The PDK used here is IHP SG13G2 with a modified .lib file: the timing, capacitance and power values were changed, while the .lef, .gds and wire RC files are unchanged. All results below are for the modified .lib, and differ from what the original PDK gives.

[src/rtl/jtcop_mcu_bridge.sv]
// CPU <-> MCU mailbox bridge: per-channel command/response registers shared by a
// wide CPU bus and an 8-bit MCU port, with pending/overrun flags and an MCU interrupt.
module jtcop_mcu_bridge #(
  parameter int DW = 16,
  parameter int NCH = 2,
  parameter logic [NCH-1:0] IRQMASK = {NCH{1'b1}},
  localparam int NB = DW / 8,
  localparam int CW = (NCH > 1) ? $clog2(NCH) : 1
) (
  input  logic          clk,
  input  logic          rst,
  input  logic          cpu_cs,
  input  logic          cpu_rnw,
  input  logic [CW-1:0] cpu_ch,
  input  logic [NB-1:0] cpu_dsn,
  input  logic [DW-1:0] cpu_din,
  output logic [DW-1:0] cpu_dout,
  input  logic [CW-1:0] mcu_ch,
  input  logic [NB-1:0] mcu_rd,
  input  logic [NB-1:0] mcu_wr,
  input  logic [7:0]    mcu_dout,
  output logic [7:0]    mcu_din,
  input  logic          mcu_ack,
  output logic          mcu_intn,
  output logic [NCH-1:0] pending,
  output logic [NCH-1:0] ovr
);

  logic [DW-1:0] cmd [NCH];
  logic [DW-1:0] rsp [NCH];

  logic [NB-1:0] rd_q;
  logic [NB-1:0] wr_q;
  logic          cpu_wr_q;

  logic          cpu_wr;
  logic          accept;
  logic [NB-1:0] rd_rise;
  logic [NB-1:0] wr_rise;

  logic          cpu_ok;
  logic          cpu_irq;
  logic [DW-1:0] rsp_sel;
  logic [DW-1:0] cmd_sel;
  logic [7:0]    rd_byte;

  assign cpu_wr  = cpu_cs & ~cpu_rnw;
  assign accept  = cpu_wr & ~cpu_wr_q & cpu_ok;
  assign rd_rise = mcu_rd & ~rd_q;
  assign wr_rise = mcu_wr & ~wr_q;

  // Channel decode by comparison keeps out-of-range selects from indexing the arrays.
  always_comb begin
    cpu_ok  = 1'b0;
    cpu_irq = 1'b0;
    rsp_sel = '0;
    cmd_sel = '0;
    for (int c = 0; c < NCH; c++) begin
      if (cpu_ch == CW'(c)) begin
        cpu_ok  = 1'b1;
        cpu_irq = IRQMASK[c];
        rsp_sel = rsp[c];
      end
      if (mcu_ch == CW'(c)) begin
        cmd_sel = cmd[c];
      end
    end
  end

  // Descending scan so the lowest rising lane is the one that sticks.
  always_comb begin
    rd_byte = 8'h00;
    for (int k = NB - 1; k >= 0; k--) begin
      if (rd_rise[k]) begin
        rd_byte = cmd_sel[8*k +: 8];
      end
    end
  end

  // Edge-detect copies track the inputs even in reset, so held strobes never look new.
  always_ff @(posedge clk) begin
    rd_q     <= mcu_rd;
    wr_q     <= mcu_wr;
    cpu_wr_q <= cpu_wr;
  end

  always_ff @(posedge clk) begin
    if (rst) begin
      cpu_dout <= '0;
      mcu_din  <= 8'h00;
      mcu_intn <= 1'b1;
      pending  <= '0;
      ovr      <= '0;
      for (int c = 0; c < NCH; c++) begin
        cmd[c] <= '0;
        rsp[c] <= '0;
      end
    end else begin
      cpu_dout <= rsp_sel;
      if (|rd_rise) begin
        mcu_din <= rd_byte;
      end
      if (!mcu_ack) begin
        mcu_intn <= 1'b1;
      end else if (accept && cpu_irq) begin
        mcu_intn <= 1'b0;
      end
      for (int c = 0; c < NCH; c++) begin
        // A CPU write beats a simultaneous MCU read-clear on the same channel.
        if (accept && cpu_ch == CW'(c)) begin
          pending[c] <= 1'b1;
          ovr[c]     <= ovr[c] | pending[c];
        end else if (rd_rise[0] && mcu_ch == CW'(c)) begin
          pending[c] <= 1'b0;
          ovr[c]     <= 1'b0;
        end
        for (int k = 0; k < NB; k++) begin
          if (accept && cpu_ch == CW'(c) && !cpu_dsn[k]) begin
            cmd[c][8*k +: 8] <= cpu_din[8*k +: 8];
          end
          if (wr_rise[k] && mcu_ch == CW'(c)) begin
            rsp[c][8*k +: 8] <= mcu_dout;
          end
        end
      end
    end
  end

endmodule

[config.mk]
export PLATFORM = ihp-sg13g2
export DESIGN_NAME = jtcop_mcu_bridge
export DESIGN_NICKNAME = d
export VERILOG_FILES = /design/src/rtl/jtcop_mcu_bridge.sv
export SDC_FILE = /design/constraint.sdc
export NUM_CORES = 1
export LEC_CHECK = 0
export ABC_AREA = 1
export BUFFER_PORTS_ARGS = -buffer_cell sg13g2_buf_2
export CAP_MARGIN = 5
export CORE_MARGIN = 24
export CORE_UTILIZATION = 50
export DETAILED_ROUTE_END_ITERATION = 12
export HOLD_SLACK_MARGIN = 0.12
export LIB_FILES = /design/modified/sg13g2_stdcell_typ_1p20V_25C.lib
export PLACE_DENSITY = 0.85
export SKIP_CTS_REPAIR_TIMING = 1
export SYNTH_ARGS = -nofsm -noshare
export SYNTH_HDL_FRONTEND = slang
export SYNTH_SLANG_ARGS = --single-unit
export TNS_END_PERCENT = 100
[constraint.sdc]
create_clock -name clk -period 1.6 [get_ports clk]
set_clock_uncertainty 0.05 [all_clocks]
set_input_delay 0.24 -clock clk [delete_from_list [all_inputs] [get_ports clk]]
set_output_delay 0.24 -clock clk [all_outputs]
set_load 0.05 [all_outputs]
[ihp-sg13g2_excerpts/config.mk]
# From ihp-sg13g2/config.mk (excerpt)
# The design's config.mk overrides what is set with ?=.
export DONT_USE_CELLS += \
sg13g2_lgcp_1 \
sg13g2_sighold \
sg13g2_slgcp_1 \
sg13g2_dfrbp_2
export CORE_MARGIN ?= 17.5
export PLACE_DENSITY ?= 0.65
export MIN_ROUTING_LAYER    ?= Metal2
export MAX_ROUTING_LAYER    ?= Metal5
[ihp-sg13g2_excerpts/tech.lef]
# From ihp-sg13g2/lef/sg13g2_tech.lef (excerpt)
LAYER Metal2
  TYPE ROUTING ;
  DIRECTION VERTICAL ;
  PITCH 0.48 ;
  WIDTH 0.20 ;
END Metal2
LAYER Metal3
  TYPE ROUTING ;
  DIRECTION HORIZONTAL ;
  PITCH 0.42 ;
  WIDTH 0.20 ;
END Metal3
LAYER Metal4
  TYPE ROUTING ;
  DIRECTION VERTICAL ;
  PITCH 0.48 ;
  WIDTH 0.20 ;
END Metal4
LAYER Metal5
  TYPE ROUTING ;
  DIRECTION HORIZONTAL ;
  PITCH 0.42 ;
  WIDTH 0.20 ;
END Metal5
# From ihp-sg13g2/lef/sg13g2_stdcell.lef (excerpt)
SITE CoreSite
  CLASS CORE ;
  SIZE 0.48 BY 3.78 ;
END CoreSite
[ihp-sg13g2_excerpts/setRC.tcl]
# From ihp-sg13g2/setRC.tcl (excerpt)
# Resistance in kohm and capacitance in pF, per um of wire. Final timing uses extracted values instead.
set_layer_rc -layer Metal2 -resistance 2.53519E-03 -capacitance 1.69121E-04
set_layer_rc -layer Metal3 -resistance 1.54329E-03 -capacitance 1.82832E-04
set_layer_rc -layer Metal4 -resistance 6.31424E-04 -capacitance 1.66454E-04
set_layer_rc -layer Metal5 -resistance 6.84051E-04 -capacitance 8.57431E-05
set_wire_rc -signal -resistance 2.07259E-03 -capacitance 1.73072E-04
set_wire_rc -clock -resistance 2.48603E-03 -capacitance 1.44812E-04
[ihp-sg13g2_excerpts/modified/cells.lib]
/* modified .lib: these are not the original PDK's values */
/* An excerpt, not the whole library; the values are the modified ones that the flow read. It holds,
   for a selection of cell families, the type with the most total area after synthesis of the first
   run. It also covers part of the worst setup path after layout of the first run. Some of that
   path's arcs have their delay table, with only the index points near the path's slews and loads.
   Where several tables fit an arc's edges, the slowest sets its delay; tables that set no delay on
   this path are left out. The other tables are samples, cut to their first index points. Other
   cells, attributes and tables are omitted. */
/* /design/modified/sg13g2_stdcell_typ_1p20V_25C.lib (modified) */
library (sg13g2_stdcell_typ_1p20V_25C) {
  delay_model : table_lookup;
  capacitive_load_unit (1,pf);
  leakage_power_unit : "1pW";
  time_unit : "1ns";
  voltage_unit : "1V";
  nom_voltage : 1.2;
  power_lut_template (POWER_7x7ds1) {
    variable_1 : input_transition_time;
    variable_2 : total_output_net_capacitance;
  }
  lu_table_template (TIMING_DELAY_7x7ds1) {
    variable_1 : input_net_transition;
    variable_2 : total_output_net_capacitance;
  }
  power_lut_template (passive_POWER_7x1ds1) {
    variable_1 : input_transition_time;
  }
  cell (sg13g2_a21oi_1) {
    area : 9.072;
    cell_leakage_power : 111.043;
    pin (Y) {
      direction : "output";
      function : "!((A1*A2)+B1)";
      internal_power () {
        related_pin : "B1";
        rise_power (POWER_7x7ds1) {
          index_1 ("0.0186, 0.0966, 0.174");
          index_2 ("0.001, 0.0234, 0.039");
          values ( \
            "0.0019843, 0.00238021, 0.00234369", \
            "0.00193171, 0.00216001, 0.00220251", \
            "0.00206797, 0.00209228, 0.00214493" \
          );
        }
      }
    }
    pin (A1) {
      direction : "input";
      capacitance : 0.00337559;
    }
    pin (A2) {
      direction : "input";
      capacitance : 0.00341543;
    }
    pin (B1) {
      direction : "input";
      capacitance : 0.00322368;
    }
  }
  cell (sg13g2_a21oi_2) {
    area : 14.5152;
    pin (Y) {
      direction : "output";
      function : "!((A1*A2)+B1)";
      timing () {
        related_pin : "B1";
        timing_sense : negative_unate;
        timing_type : combinational;
        when : "(A1 * !A2)";
        cell_fall (TIMING_DELAY_7x7ds1) {
          index_1 ("0.0966, 0.174");
          index_2 ("0.001, 0.0468");
          values ( \
            "0.0418301, 0.127187", \
            "0.0527815, 0.163645" \
          );
        }
      }
    }
    pin (A1) {
      direction : "input";
      capacitance : 0.0065106;
    }
    pin (A2) {
      direction : "input";
      capacitance : 0.00680991;
    }
    pin (B1) {
      direction : "input";
      capacitance : 0.00631692;
    }
  }
  cell (sg13g2_buf_1) {
    area : 7.2576;
    cell_leakage_power : 98.1821;
    pin (X) {
      direction : "output";
      function : "A";
    }
    pin (A) {
      direction : "input";
      capacitance : 0.00339508;
    }
  }
  cell (sg13g2_dfrbpq_1) {
    area : 48.9888;
    cell_leakage_power : 239.943;
    pin (Q) {
      direction : "output";
      function : "IQ";
      timing () {
        related_pin : "CLK";
        timing_sense : non_unate;
        timing_type : rising_edge;
        cell_rise (TIMING_DELAY_7x7ds1) {
          index_1 ("0.0186, 0.0966");
          index_2 ("0.001, 0.0234, 0.039");
          values ( \
            "0.171943, 0.243712, 0.291359", \
            "0.213271, 0.285672, 0.333447" \
          );
        }
      }
    }
    pin (CLK) {
      direction : "input";
      capacitance : 0.00318513;
      internal_power () {
        rise_power (passive_POWER_7x1ds1) {
          index_1 ("0.0186, 0.0966");
          values ( \
            "0.00972118, 0.00938124" \
          );
        }
      }
    }
    pin (D) {
      direction : "input";
      capacitance : 0.00163256;
    }
    pin (RESET_B) {
      direction : "input";
      capacitance : 0.00584966;
    }
    ff (IQ,IQN) {
      clear : "RESET_B'";
      clocked_on : "CLK";
      next_state : "D";
    }
  }
  cell (sg13g2_dlygate4sd3_1) {
    area : 16.3296;
    pin (X) {
      direction : "output";
      function : "A";
      timing () {
        related_pin : "A";
        timing_sense : positive_unate;
        timing_type : combinational;
        cell_fall (TIMING_DELAY_7x7ds1) {
          index_1 ("0.0186, 0.0966");
          index_2 ("0.001, 0.0234, 0.039");
          values ( \
            "0.484556, 0.59002, 0.64331", \
            "0.542801, 0.648234, 0.700825" \
          );
        }
      }
    }
    pin (A) {
      direction : "input";
      capacitance : 0.00225263;
    }
  }
  cell (sg13g2_inv_1) {
    area : 5.4432;
    cell_leakage_power : 59.223;
    pin (Y) {
      direction : "output";
      function : "!(A)";
      timing () {
        related_pin : "A";
        timing_sense : negative_unate;
        timing_type : combinational;
        cell_fall (TIMING_DELAY_7x7ds1) {
          index_1 ("0.174, 0.3294");
          index_2 ("0.001, 0.0234");
          values ( \
            "0.0609922, 0.183793", \
            "0.0774014, 0.245436" \
          );
        }
      }
      internal_power () {
        related_pin : "A";
        rise_power (POWER_7x7ds1) {
          index_1 ("0.0186, 0.0966");
          index_2 ("0.001, 0.0234, 0.039");
          values ( \
            "0.00141208, 0.00181585, 0.0018103", \
            "0.00141167, 0.00159109, 0.00166238" \
          );
        }
      }
    }
    pin (A) {
      direction : "input";
      capacitance : 0.00381371;
    }
  }
  cell (sg13g2_nand2_1) {
    area : 7.2576;
    cell_leakage_power : 48.7474;
    pin (Y) {
      direction : "output";
      function : "!(A*B)";
      timing () {
        related_pin : "A";
        timing_sense : negative_unate;
        timing_type : combinational;
        cell_rise (TIMING_DELAY_7x7ds1) {
          index_1 ("0.0186, 0.0966, 0.174");
          index_2 ("0.001, 0.0234");
          values ( \
            "0.0343042, 0.131159", \
            "0.0659955, 0.195565", \
            "0.0818107, 0.246595" \
          );
        }
      }
    }
    pin (A) {
      direction : "input";
      capacitance : 0.00389601;
    }
    pin (B) {
      direction : "input";
      capacitance : 0.00402046;
    }
  }
  cell (sg13g2_nor2_1) {
    area : 7.2576;
    cell_leakage_power : 54.7295;
    pin (Y) {
      direction : "output";
      function : "!(A+B)";
      timing () {
        related_pin : "B";
        timing_sense : negative_unate;
        timing_type : combinational;
        cell_fall (TIMING_DELAY_7x7ds1) {
          index_1 ("0.0966, 0.174");
          index_2 ("0.001, 0.0234");
          values ( \
            "0.0466522, 0.129363", \
            "0.0589071, 0.16649" \
          );
        }
      }
    }
    pin (A) {
      direction : "input";
      capacitance : 0.00398329;
    }
    pin (B) {
      direction : "input";
      capacitance : 0.00382397;
    }
  }
  cell (sg13g2_nor2b_1) {
    area : 9.072;
    pin (Y) {
      direction : "output";
      function : "!(A+!B_N)";
      timing () {
        related_pin : "A";
        timing_sense : negative_unate;
        timing_type : combinational;
        cell_rise (TIMING_DELAY_7x7ds1) {
          index_1 ("0.0186, 0.0966, 0.174, 0.3294");
          index_2 ("0.001, 0.0234, 0.039");
          values ( \
            "0.0381478, 0.181535, 0.278916", \
            "0.0629144, 0.219629, 0.317134", \
            "0.0762656, 0.255746, 0.35479", \
            "0.0944759, 0.318589, 0.427717" \
          );
        }
      }
    }
    pin (A) {
      direction : "input";
      capacitance : 0.00382976;
    }
    pin (B_N) {
      direction : "input";
      capacitance : 0.00296837;
    }
  }
  cell (sg13g2_nor3_2) {
    area : 16.3296;
    pin (Y) {
      direction : "output";
      function : "!(A+B+C)";
      timing () {
        related_pin : "A";
        timing_sense : negative_unate;
        timing_type : combinational;
        cell_rise (TIMING_DELAY_7x7ds1) {
          index_1 ("0.0186, 0.0966");
          index_2 ("0.001, 0.0468");
          values ( \
            "0.075406, 0.296474", \
            "0.102482, 0.326021" \
          );
        }
      }
    }
    pin (A) {
      direction : "input";
      capacitance : 0.00754519;
    }
    pin (B) {
      direction : "input";
      capacitance : 0.00753486;
    }
    pin (C) {
      direction : "input";
      capacitance : 0.00729912;
    }
  }
  cell (sg13g2_o21ai_1) {
    area : 9.072;
    cell_leakage_power : 70.9184;
    pin (Y) {
      direction : "output";
      function : "!((A1+A2)*B1)";
      timing () {
        related_pin : "A1";
        timing_sense : negative_unate;
        timing_type : combinational;
        cell_rise (TIMING_DELAY_7x7ds1) {
          index_1 ("0.0186, 0.0966, 0.174");
          index_2 ("0.001, 0.0234, 0.039");
          values ( \
            "0.0842203, 0.28177, 0.41704", \
            "0.120139, 0.3226, 0.458227", \
            "0.143494, 0.357544, 0.493667" \
          );
        }
      }
    }
    pin (A1) {
      direction : "input";
      capacitance : 0.00397843;
    }
    pin (A2) {
      direction : "input";
      capacitance : 0.00394191;
    }
    pin (B1) {
      direction : "input";
      capacitance : 0.00378736;
    }
  }
  cell (sg13g2_tiehi) {
    area : 7.2576;
    cell_leakage_power : 35.4203;
    pin (L_HI) {
      direction : "output";
      function : "1";
    }
  }
}
(results with the modified .lib)
# Word-level counts from Yosys, hierarchy flattened
# Memories as Yosys holds them, arrays and structs flattened.
# Index checks and enable logic that the tools add are counted.
[word_totals]
ff_bits = 34
ramBits = 64
in_bits = 37
elab_cells = 95
memories = 2
[classes]
n_mux = 44
bitwise_logic = 21
n_reduce_logical = 18
[mem_list]
columns = ["name", "depth", "width", "rd", "rd_clocked_by_memory_dff", "write_ports", "line", "rtl"]
rows = [
  ["cmd", 2, 16, 2, 0, 2, "29", "logic [DW-1:0] cmd [NCH];"],
  ["rsp", 2, 16, 2, 0, 2, "30", "logic [DW-1:0] rsp [NCH];"],
]
[ops]
columns = ["op", "count"]
rows = [
  ["$mux 8", 10],
  ["$mux 1", 32],
  ["$mux 16", 2],
  ["$logic_and 1x1->1", 12],
  ["$or 1x1->1", 10],
  ["$not 1->1", 5],
  ["$and 2x2->2", 2],
  ["$not 2->2", 2],
  ["$reduce_bool 2->1", 2],
  ["$reduce_or 2->1", 2],
  ["$and 1x1->1", 2],
  ["$logic_not 1->1", 2],
]

# Longest topological paths before layout
# Gate-level depths: netlist of the first run.
[depth]
word_depth = 9
depth_mapped = 9
depth_no_buf = 8

# Worst setup path after synthesis of the first run
# OpenSTA, ideal clock, no wires.
[synth_timing]
path_kind = "in2reg"
start = "input cpu_cs"
end = "memory cmd[1][6]"
t_arrival_ns = 1.112
t_required_ns = 1.416
slack_ns = 0.304
cell_stages = 8
path_buffers = 1
cell_sequence = "inv_2 > nor3_2 > nand2_2 > inv_2 > a21oi_2 > buf_8 > nor2b_1 > nor2_1"
[synth_lines]
columns = ["item", "line", "rtl"]
rows = [
  ["start, declared", "12", "input logic cpu_cs,"],
  ["end, declared", "29", ""],
]

# Use of the excerpt's cells after synthesis of the first run
[synth_cells_by_type]
columns = ["cell", "count", "total_area_um2"]
rows = [
  ["dfrbpq_1", 98, 4800.9],
  ["a21oi_1", 78, 707.6],
  ["inv_1", 99, 538.9],
  ["nor2_1", 73, 529.8],
  ["nor2b_1", 34, 308.4],
  ["buf_1", 10, 72.6],
  ["a21oi_2", 4, 58.1],
  ["nand2_1", 8, 58.1],
  ["nor3_2", 2, 32.7],
  ["o21ai_1", 1, 9.1],
  ["tiehi", 1, 7.3],
  ["types not in the excerpt (14)", 93, 991.6],
  ["total", 501, 8114.9],
]

# Cell delays on the worst setup path of the routed design of the first run
# Extracted parasitics: loads include the wires, and delays are computed at the effective capacitance, not at the whole load.
[layout_path_start]
path_kind = "in2reg"
port_arrival_ns = 0.2400
[layout_path_arcs]
columns = ["cell", "arc", "edge_in_out", "input_wire_delay_ns", "input_slew_ns", "fanout", "output_load_pF", "cell_delay_ns", "out_arrival_ns"]
rows = [
  ["buf_2", "A to X", "fall to fall", 0.0001, 0.0001, 2, 0.0099, 0.0868, 0.3269],
  ["dlygate4sd3_1", "A to X", "fall to fall", 0.0001, 0.0366, 1, 0.0119, 0.5494, 0.8764],
  ["nor3_2", "A to Y", "fall to rise", 0.0002, 0.0860, 3, 0.0248, 0.2147, 1.0913],
  ["inv_1", "A to Y", "rise to fall", 0.0002, 0.2008, 2, 0.0117, 0.1260, 1.2176],
  ["nor2b_1", "A to Y", "fall to rise", 0.0001, 0.0923, 1, 0.0109, 0.1302, 1.3479],
  ["a21oi_2", "B1 to Y", "rise to fall", 0.0002, 0.1228, 5, 0.0308, 0.1061, 1.4542],
  ["buf_1", "A to X", "fall to fall", 0.0008, 0.1369, 5, 0.0274, 0.2188, 1.6738],
  ["nor2b_1", "A to Y", "fall to rise", 0.0003, 0.1237, 2, 0.0100, 0.1336, 1.8077],
  ["nor2_1", "B to Y", "rise to fall", 0.0000, 0.1206, 1, 0.0071, 0.0749, 1.8826],
  ["nor2_1", "B to Y", "fall to rise", 0.0001, 0.0730, 1, 0.0062, 0.0906, 1.9733],
]
[layout_path_end]
t_arrival_ns = 1.9734
t_required_ns = 1.9829
slack_ns = 0.0095

(results with the modified .lib)
==> results of run 1 <==
==> how the worst min path moves through the flow <==
| stage | end | from | slack (ns) |
|---|---|---|---|
| after CTS | rd_q[1]$_DFF_P_ | mcu_rd[1] | -0.29 |
| after detailed placement | rsp[0][13]$_DFFE_PP_ | rsp[0][13]$_DFFE_PP_ | 0.28 |
| after global placement | rsp[0][15]$_DFFE_PP_ | rsp[0][15]$_DFFE_PP_ | 0.27 |
| after global routing | cmd[0][0]$_DFFE_PP_ | cpu_dsn[1] | 0.14 |
| after floorplan | rd_q[0]$_DFF_P_ | mcu_rd[0] | 0.23 |
| final | cmd[0][0]$_DFFE_PP_ | cpu_dsn[1] | 0.16 |
==> cells in the final DEF, fill, tap and decap left out, types with 3 or more instances in the layout <==
master	count
inv_1	99
dfrbpq_1	98
tiehi	98
a21oi_1	78
nor2_1	73
buf_2	71
buf_1	45
dlygate4sd3_1	38
nor2b_1	34
nor3_1	26
a22oi_1	24
nor4_1	16
buf_8	16
nand2_1	8
a21oi_2	4
inv_2	4
buf_4	4
nor2b_2	3
nor2_2	3
nand3b_1	3
==> layout make-up <==
cell class | instances | share of cell area
clock buffer | 31 | 0.0463
inverter | 103 | 0.0533
multi-input combinational | 281 | 0.240
sequential | 98 | 0.450
tie | 98 | 0.0667
timing repair buffer | 143 | 0.144
==> metrics by stage <==
step | instance area [sq um] | setup TNS [ns] | hold slack, ns
6_report | 10700 | 0 | 0.161
2_1_floorplan | 8820 | 0 | 0.225
5_1_grt | 10700 | -0.0659 | 0.142
3_5_place_dp | 9550 | 0 | 0.280
4_1_cts | 10000 | 0 | -0.289
3_3_place_gp | 9550 | 0 | 0.270
==> report_power, final <==
group / total, mW / internal [mW] / switching, mW
Combinational: 0.494 / 0.177 / 0.317
Clock: 1.59 / 0.873 / 0.717
Sequential: 3.06 / 3.01 / 0.0456
Total: 5.15 / 4.07 / 1.08
==> critical path, stage by stage <==
cell and delay (ns):
buf_2 0.09, dlygate4sd3_1 0.55, nor3_2 0.21, inv_1 0.13, nor2b_1 0.13, a21oi_2 0.11
buf_1 0.22, nor2b_1 0.13, nor2_1 0.07, nor2_1 0.09
==> cells by family after synthesis <==
group,count (synthesis),share of synthesized area
AOI/OAI and AO/OA,109,0.131
buffers and inverters,121,0.0928
and+or+nand+nor,172,0.184
other,1,0.000894
DFF,98,0.592
==> registers in the layout, indices dropped and copies added (netlist names) <==
register,flops
mcu_intn,1
cpu_wr_q,1
cpu_dout,16
mcu_din,8
rsp,32
wr_q,2
pending,2
rd_q,2
cmd,32
ovr,2
==> layer usage <==
layer	global-route usage	up-vias	wire length, um
Metal5	0	-	0
Metal2	0.199	1723	9140
Metal1	-	2083	-
Metal3	0.100	131	6360
Metal4	0.000584	0	704
==> results.yml, run 1 <==
critical_path:
  reg2regPathDepth: 8
  worstSetupEndpoint: "cmd[0][2]$_DFFE_PP_"
  reg2reg_to: "cmd[0][2]$_DFFE_PP_"
  cp-startpoint: "cpu_rnw"
  critical_path_class: "primary input to flop"
  critPathCaptureType: "flop"
  critical_path_arrival_ns: 1.97
  rrSetupSlack_ns: 0.07
  cp_max_fo: 5
  start_kind: "primary input"
  cp_data_required_time_ns: 1.98
  regToRegStartpoint: "cpu_wr_q$_DFF_P_"
placed_design:
  hpwl_mm: 12.7
  portBuffers: 65
  dp.cells: 685
  pre_cts_ws_ns: 0.00485
  gp_congestion: 0.529
clocking:
  cts_buffers: 17
  cts_max_level: 4
  root_buffer: "buf_4"
  clock_path_buffers: 2
  clkTransAtPathRegs_ns: 0.06
  cts.sinks: 98
  clk_latency_ns: 0.57
  cts_tree: "done"
floorplan:
  start_util: 0.511
  die_w_um: 175
  dieArea_sq_mm: 0.0308
  taps: 0
  ios: 66
  num_rows: 33
  die_h_um: 175
  core-area_sq_mm: 0.0159
synthesis:
  avgSynthCellArea_sq_um: 16.2
  syn_area_sq_mm: 0.00812
  synth_cell_type_count: 25
  netlist_top_cells_area: "dfrbpq_1 (59%), a21oi_1 (8.7%), inv_1 (6.6%)"
  ys_seq_area_frac: 0.592
  yosys.area.top_type_share: 0.592
  yosys_warnings: 1
  yosys_most_used_dff: "dfrbpq_1"
  synth_seq_cells: 98
  yosysMostFrequentCell: "inv_1"
  synth_largest_area_cell: "dfrbpq_1"
  synth.cells.most_frequent: "inv_1 (99), dfrbpq_1 (98), a21oi_1 (78), nor2_1 (73), nor2b_1 (34)"
  synthCells: 501
drt:
  route.detailed.drc: 0
  viasPerCell: 5.22
  routedWlPerCell_um: 21.5
  routed-via-count: 3937
  drt_iter0_markers: 217
  drtAntennaViolNets: 0
  drt-total-wl_mm: 16.2
  dr.pass1.iters: 5
global_routing:
  grt_pass1_vias: 3723
  grt_max_degree: 17
  grt-ovfl-total: 0
  grt_use_total: 0.0720
  grt_pass1_wl_mm: 25.1
  antenna_found_initial: 0
timing:
  setup_ws_ns: 0.00950
  fmax_mhz: 629
  drv_slew: 0
  setup_viol: 0
  worst_slew_pin_slew_ns: 0.425
  period_minus_slack_ns: 1.59
  maxSlewHeadroom: 0.830
  fin_crit_sh: 0.994
  finalHoldViolCount: 0
  fanout_violations: 1
power:
  total_power_mw: 5.15
  leakagePower_nw: 250
  p_per_area_mw_per_mm2: 483
  max-vdd-ir-drop_mv: 16.9
final_layout:
  multiInputGateArea_sq_mm: 0.00255
  layout.nets: 779
  insertedDiodeCount: 0
  seq_area_sq_mm: 0.00480
  area_growth_pct: 31.4
  nFillCells: 780
  fin_util: 0.672
  layout-drive-gt1-share: 0.146
  fin_cells: 754
flow_run:
  cap_violations: 0
hold_path:
  hold_path_class: "primary input to flop"
  hold_depth: 6
outcome:
  status: "complete, but fails checks"
  violations: "fanout limit"
Power figures use the tool's default switching activity.
==> inputs of run 2 (changes only) <==
Settings changed: PLACE_DENSITY 0.85 to 0.73.
(results with the modified .lib)
==> run 2 against run 1 <==
Effect of this change: highest routed layer unchanged; maximum frequency is 1.7% higher; combinational power is 0.8% higher; sequential share of layout area is 0.16 points lower; largest cell class unchanged; worst hold slack better by 0.036 ns; the flow still finishes with violations (fanout limit); sequential power hardly changed.
==> results.yml, run 2 (synthesized netlist as in run 1, its figures left out) <==
power:
  pwr-share-comb: 0.096
  switching_share: 0.213
  p_clk_frac: 0.312
  seqPwrFrac: 0.592
  leakagePower_nw: 249
  power_switching_mw: 1.10
  max-vdd-ir-drop_mv: 6.67
  total_power_mw: 5.17
  p_per_area_mw_per_mm2: 483
  internal_power_mw: 4.07
critical_path:
  rrSetupSlack_ns: 0.10
  cp_data_required_time_ns: 1.99
  reg2reg_to: "cmd[0][13]$_SDFFCE_PN0P_"
  critical_path_class: "primary input to flop"
  critical_path_arrival_ns: 1.95
  cp_max_fo: 8
  regToRegStartpoint: "cpu_wr_q$_DFF_P_"
  start_kind: "primary input"
  critPathCaptureType: "flop"
  reg2regPathDepth: 8
global_routing:
  grt_pass1_wl_mm: 24.5
  grt-busiest-layer: "Metal2"
  grt_pass1_vias: 3832
  metal2_usage: 0.183
  grt_max_degree: 17
  antenna_found_initial: 0
  grt_use_total: 0.0693
  grt_util_metal4: 0
  use_metal3: 0.104
  grt-ovfl-total: 0
final_layout:
  layout_common_cells: "inv_1 (99), dfrbpq_1 (98), tiehi (98), a21oi_1 (78), buf_2 (74)"
  nFillCells: 793
  final_common_cell: "inv_1"
  layout-drive-gt1-share: 0.154
  layout.nets: 778
  area_growth_pct: 31.8
  top_regs: "cmd (32), rsp (32), cpu_dout (16)"
  insertedDiodeCount: 0
drt:
  route.detailed.drc: 0
  viasPerCell: 5.12
  routed-via-count: 3856
  drt_iter0_markers: 157
  drtAntennaViolNets: 0
  drt-total-wl_mm: 15.8
  dr.pass1.iters: 4
  routedWlPerCell_um: 21.0
outcome:
  status: "complete, but fails checks"
  violations: "fanout limit"
timing:
  finalHoldViolCount: 0
  fmax_mhz: 639
  whs_ns: 0.197
  period_minus_slack_ns: 1.56
  setup_viol: 0
  worst_slew_pin_slew_ns: 0.395
  finalSetupTns_ns: 0
  drv_slew: 0
  fanout_violations: 1
  fin_crit_sh: 0.977
  maxSlewHeadroom: 0.842
floorplan:
  num_rows: 33
  ios: 66
  start_util: 0.511
  die_w_um: 175
  dieArea_sq_mm: 0.0308
  die_h_um: 175
  core-area_sq_mm: 0.0159
  taps: 0
clocking:
  clkTransAtPathRegs_ns: 0.06
  cts_tree: "done"
  cts_buffers: 17
  clock_path_buffers: 2
  cts.sinks: 98
  cts_max_level: 4
  root_buffer: "buf_4"
  clk_latency_ns: 0.57
flow_run:
  cap_violations: 0
hold_path:
  hold_path_class: "primary input to flop"
  hp-start: "cpu_dsn[1]"
  whs_endpoint: "cmd[0][10]$_SDFFCE_PN0P_"
  hold_depth: 6
placed_design:
  gp_congestion: 0.523
  portBuffers: 65
  hpwl_mm: 12.0
-- run 2: worst max-delay path by stage --
| stage | depth (start not counted) | startpoint | end | slack (ns) |
|---|---|---|---|---|
| after floorplan | 8 | cpu_cs | cmd[1][6]$_DFFE_PP_ | 0.30 |
| after global placement | 9 | cpu_cs | cmd[1][0]$_DFFE_PP_ | 0.1 |
| after detailed placement | 10 | cpu_cs | cmd[0][13]$_SDFFCE_PN0P_ | 0.05 |
| after CTS | 8 | cpu_wr_q$_DFF_P_ | cmd[0][13]$_SDFFCE_PN0P_ | 0.14 |
| after global routing | 10 | cpu_rnw | cmd[0][15]$_SDFFCE_PN0P_ | -0.02 |
| final | 10 | cpu_rnw | cmd[0][13]$_SDFFCE_PN0P_ | 0.04 |
-- run 2: stage by stage --
step / util / setup slack (ns) / cell area [sq um] / instances
2_1_floorplan: - / 0.304 / 8820 / 598
3_3_place_gp: 0.606 / 0.0968 / 9620 / 686
3_5_place_dp: 0.606 / 0.0462 / 9620 / 686
6_report: 0.674 / 0.0361 / 10700 / 753
5_1_grt: 0.674 / -0.0213 / 10700 / 753
4_1_cts: 0.637 / 0.139 / 10100 / 717
-- run 2: cell type report --
cell class | count | area [sq um] | area share
timing repair buffer | 142 | 1570 | 0.147
tie | 98 | 711 | 0.0665
multi-input combinational | 281 | 2550 | 0.239
sequential | 98 | 4800 | 0.449
clock buffer | 31 | 494 | 0.0461
inverter | 103 | 568 | 0.0531
-- run 2: routing by layer --
| metal | share of wire | vias to the layer above | wire length, um |
|---|---|---|---|
| Metal5 | 0 | - | 0 |
| Metal4 | 0.031 | 0 | 485 |
| Metal3 | 0.40 | 87 | 6350 |
| Metal2 | 0.57 | 1686 | 8970 |
| Metal1 | - | 2083 | - |
-- run 2: power groups by stage --
| stage | logic [mW] | clock network, mW | registers [mW] |
|---|---|---|---|
| finish | 0.498 | 1.61 | 3.06 |
| detailed placement | 0.437 | 0 | 3.11 |
| floorplan | 0.228 | 0 | 3.16 |
| global placement | 0.428 | 0 | 3.11 |
| CTS | 0.439 | 1.64 | 3.06 |
| global route | 0.548 | 1.76 | 3.06 |
-- run 2: worst max-delay path, cell delays in order --
cell           delay (ns)
dlygate4sd3_1        0.52
buf_2                0.15
nor3_2               0.21
inv_1                0.11
nor2b_1              0.10
a21oi_2              0.06
buf_1                0.27
nor2b_1              0.14
a21oi_1              0.10
inv_1                0.06
==> inputs of run 3 (changes only) <==
Settings changed: ABC_AREA 1 to unset, CTS_CLUSTER_SIZE set to 4.
(results with the modified .lib)
==> run 3 against run 2 <==
Effect of this change: the flow still finishes with violations (fanout limit); total power down 3.8%; non-clock buffer count increased by 4; synthesized cell count decreased by 10%; worst hold slack worse by 0.071 ns; maximum frequency is 2.3% higher; worst setup slack better by 0.035 ns; die area fell by 2.9%; count of clock-buffer cells in the layout is the same; critical path type is now flop to flop.
==> results.yml, run 3 <==
timing:
  maxSlewHeadroom: 0.807
  whs_ns: 0.126
  fin_crit_sh: 0.956
  period_minus_slack_ns: 1.53
  fanout_violations: 1
  finalHoldViolCount: 0
  setup_ws_ns: 0.0707
  setup_viol: 0
  worst_slew_pin_slew_ns: 0.484
  fmax_mhz: 654
  drv_slew: 0
  finalSetupTns_ns: 0
drt:
  viasPerCell: 5.19
  drtAntennaViolNets: 0
  routedWlPerCell_um: 21.7
  route.detailed.drc: 0
  drt-total-wl_mm: 15.1
  routed-via-count: 3629
  dr.pass1.iters: 4
  drt_iter0_markers: 170
floorplan:
  taps: 0
  core-area_sq_mm: 0.0151
  ios: 66
  num_rows: 32
  die_h_um: 173
  dieArea_sq_mm: 0.0299
  die_w_um: 173
  start_util: 0.516
final_layout:
  insertedDiodeCount: 0
  nFillCells: 755
  layout-drive-gt1-share: 0.149
  top_regs: "cmd (32), rsp (32), cpu_dout (16)"
  multiInputGateArea_sq_mm: 0.00277
  seq_area_sq_mm: 0.00480
  layout_common_cells: "nand2_1 (134), dfrbpq_1 (98), tiehi (98), buf_2 (78), o21ai_1 (63)"
  finalInstanceArea_sq_mm: 0.0103
  area_growth_pct: 32.7
  fin_cells: 699
  fin_util: 0.685
  final_common_cell: "nand2_1"
  layout.nets: 724
synthesis:
  yosys.area.top_type_share: 0.616
  yosys_warnings: 1
  synth_seq_cells: 98
  yosysMostFrequentCell: "nand2_1"
  netlist_top_cells_area: "dfrbpq_1 (62%), nand2_1 (12%), o21ai_1 (7.3%)"
  avgSynthCellArea_sq_um: 17.3
  ys_seq_area_frac: 0.616
  synth_largest_area_cell: "dfrbpq_1"
  yosys_most_used_dff: "dfrbpq_1"
  synthCells: 450
  synth_cell_type_count: 22
  syn_area_sq_mm: 0.00779
  synth.cells.most_frequent: "nand2_1 (134), dfrbpq_1 (98), o21ai_1 (63), a21oi_1 (58), nand2b_1 (34)"
flow_run:
  cap_violations: 0
placed_design:
  hpwl_mm: 11.5
  dp.cells: 637
  portBuffers: 65
  gp_congestion: 0.509
  pre_cts_ws_ns: -0.0287
  placed_area_sq_mm: 0.00933
clocking:
  root_buffer: "buf_4"
  cts_max_level: 4
  clkTransAtPathRegs_ns: 0.06
  clk_latency_ns: 0.57
  cts_tree: "done"
  cts.sinks: 98
  clock_path_buffers: 2
  cts_buffers: 17
power:
  total_power_mw: 4.98
  leakagePower_nw: 223
  max-vdd-ir-drop_mv: 6.22
  p_per_area_mw_per_mm2: 481
global_routing:
  grt_pass1_wl_mm: 23.2
  grt_max_degree: 17
  antenna_found_initial: 0
  grt_pass1_vias: 3597
  grt_use_total: 0.0668
  grt-ovfl-total: 0
critical_path:
  regToRegStartpoint: "cpu_wr_q$_DFF_P_"
  critical_path_class: "flop to flop"
  critical_path_arrival_ns: 1.92
  cp_max_fo: 7
  cp-startpoint: "cpu_wr_q$_DFF_P_"
  start_kind: "flop"
  critPathCaptureType: "flop"
  cp_data_required_time_ns: 1.99
outcome:
  violations: "fanout limit"
  status: "complete, but fails checks"
hold_path:
  hp-start: "cpu_rnw"
  hold_path_class: "primary input to flop"
-- run 3: cell count changes after synthesis, moves of 27 or more --
cell | before | now
nand2b_1 | 1 | 34
o21ai_1 | 1 | 63
nor2_1 | 73 | 4
nand2_1 | 8 | 134
inv_1 | 99 | 2
nor2b_1 | 34 | 7
-- run 3: worst paths after layout --
check	slack [ns]	end	depth (start not counted)
worst max-delay path	0.07	cmd[0][13]$_SDFFCE_PN0P_	5
worst min-delay path	0.13	pending[1]$_SDFFE_PP0P_	5
worst max register to register	0.07	cmd[0][13]$_SDFFCE_PN0P_	5
worst min register to register	0.31	cmd[0][3]$_DFFE_PP_	2
-- run 3: power by group --
group	switching (mW)	internal, mW
sequential	0.0292	2.97
combinational	0.243	0.140
clock	0.722	0.873
-- run 3: kinds of logic (layout without fill, tap and decap cells) --
family                 after synthesis  after routing  synth area share
AO/OA/AOI/OAI                      129            129             0.155
AND/OR/NAND/NOR                    193            193             0.195
flip-flops                          98             98             0.616
buffers and inverters               27            179            0.0282
multiplexers                         2              2           0.00466
other                                1             98          0.000931
-- run 3: final cells by class --
cell class	instances	share of cell area
flip-flops and latches	98	0.464
multi-input cells	324	0.268
repair buffers	146	0.150
tie cells	98	0.0688
clock buffers	31	0.0477
inverters	2	0.00105
-- run 3: critical path, stage by stage (launching register included) --
cell and delay, ns:
dfrbpq_1 0.23, or4_1 0.38, nor2_2 0.15, buf_1 0.28, buf_1 0.21, o21ai_1 0.11
-- run 3: metal layers --
layer,part of all wire,vias up,global-route usage,wire (um)
Metal1,-,1973,-,-
Metal2,0.58,1581,0.177,8790
Metal3,0.40,75,0.0989,5990
Metal4,0.023,0,0,350
Metal5,0,-,0,0
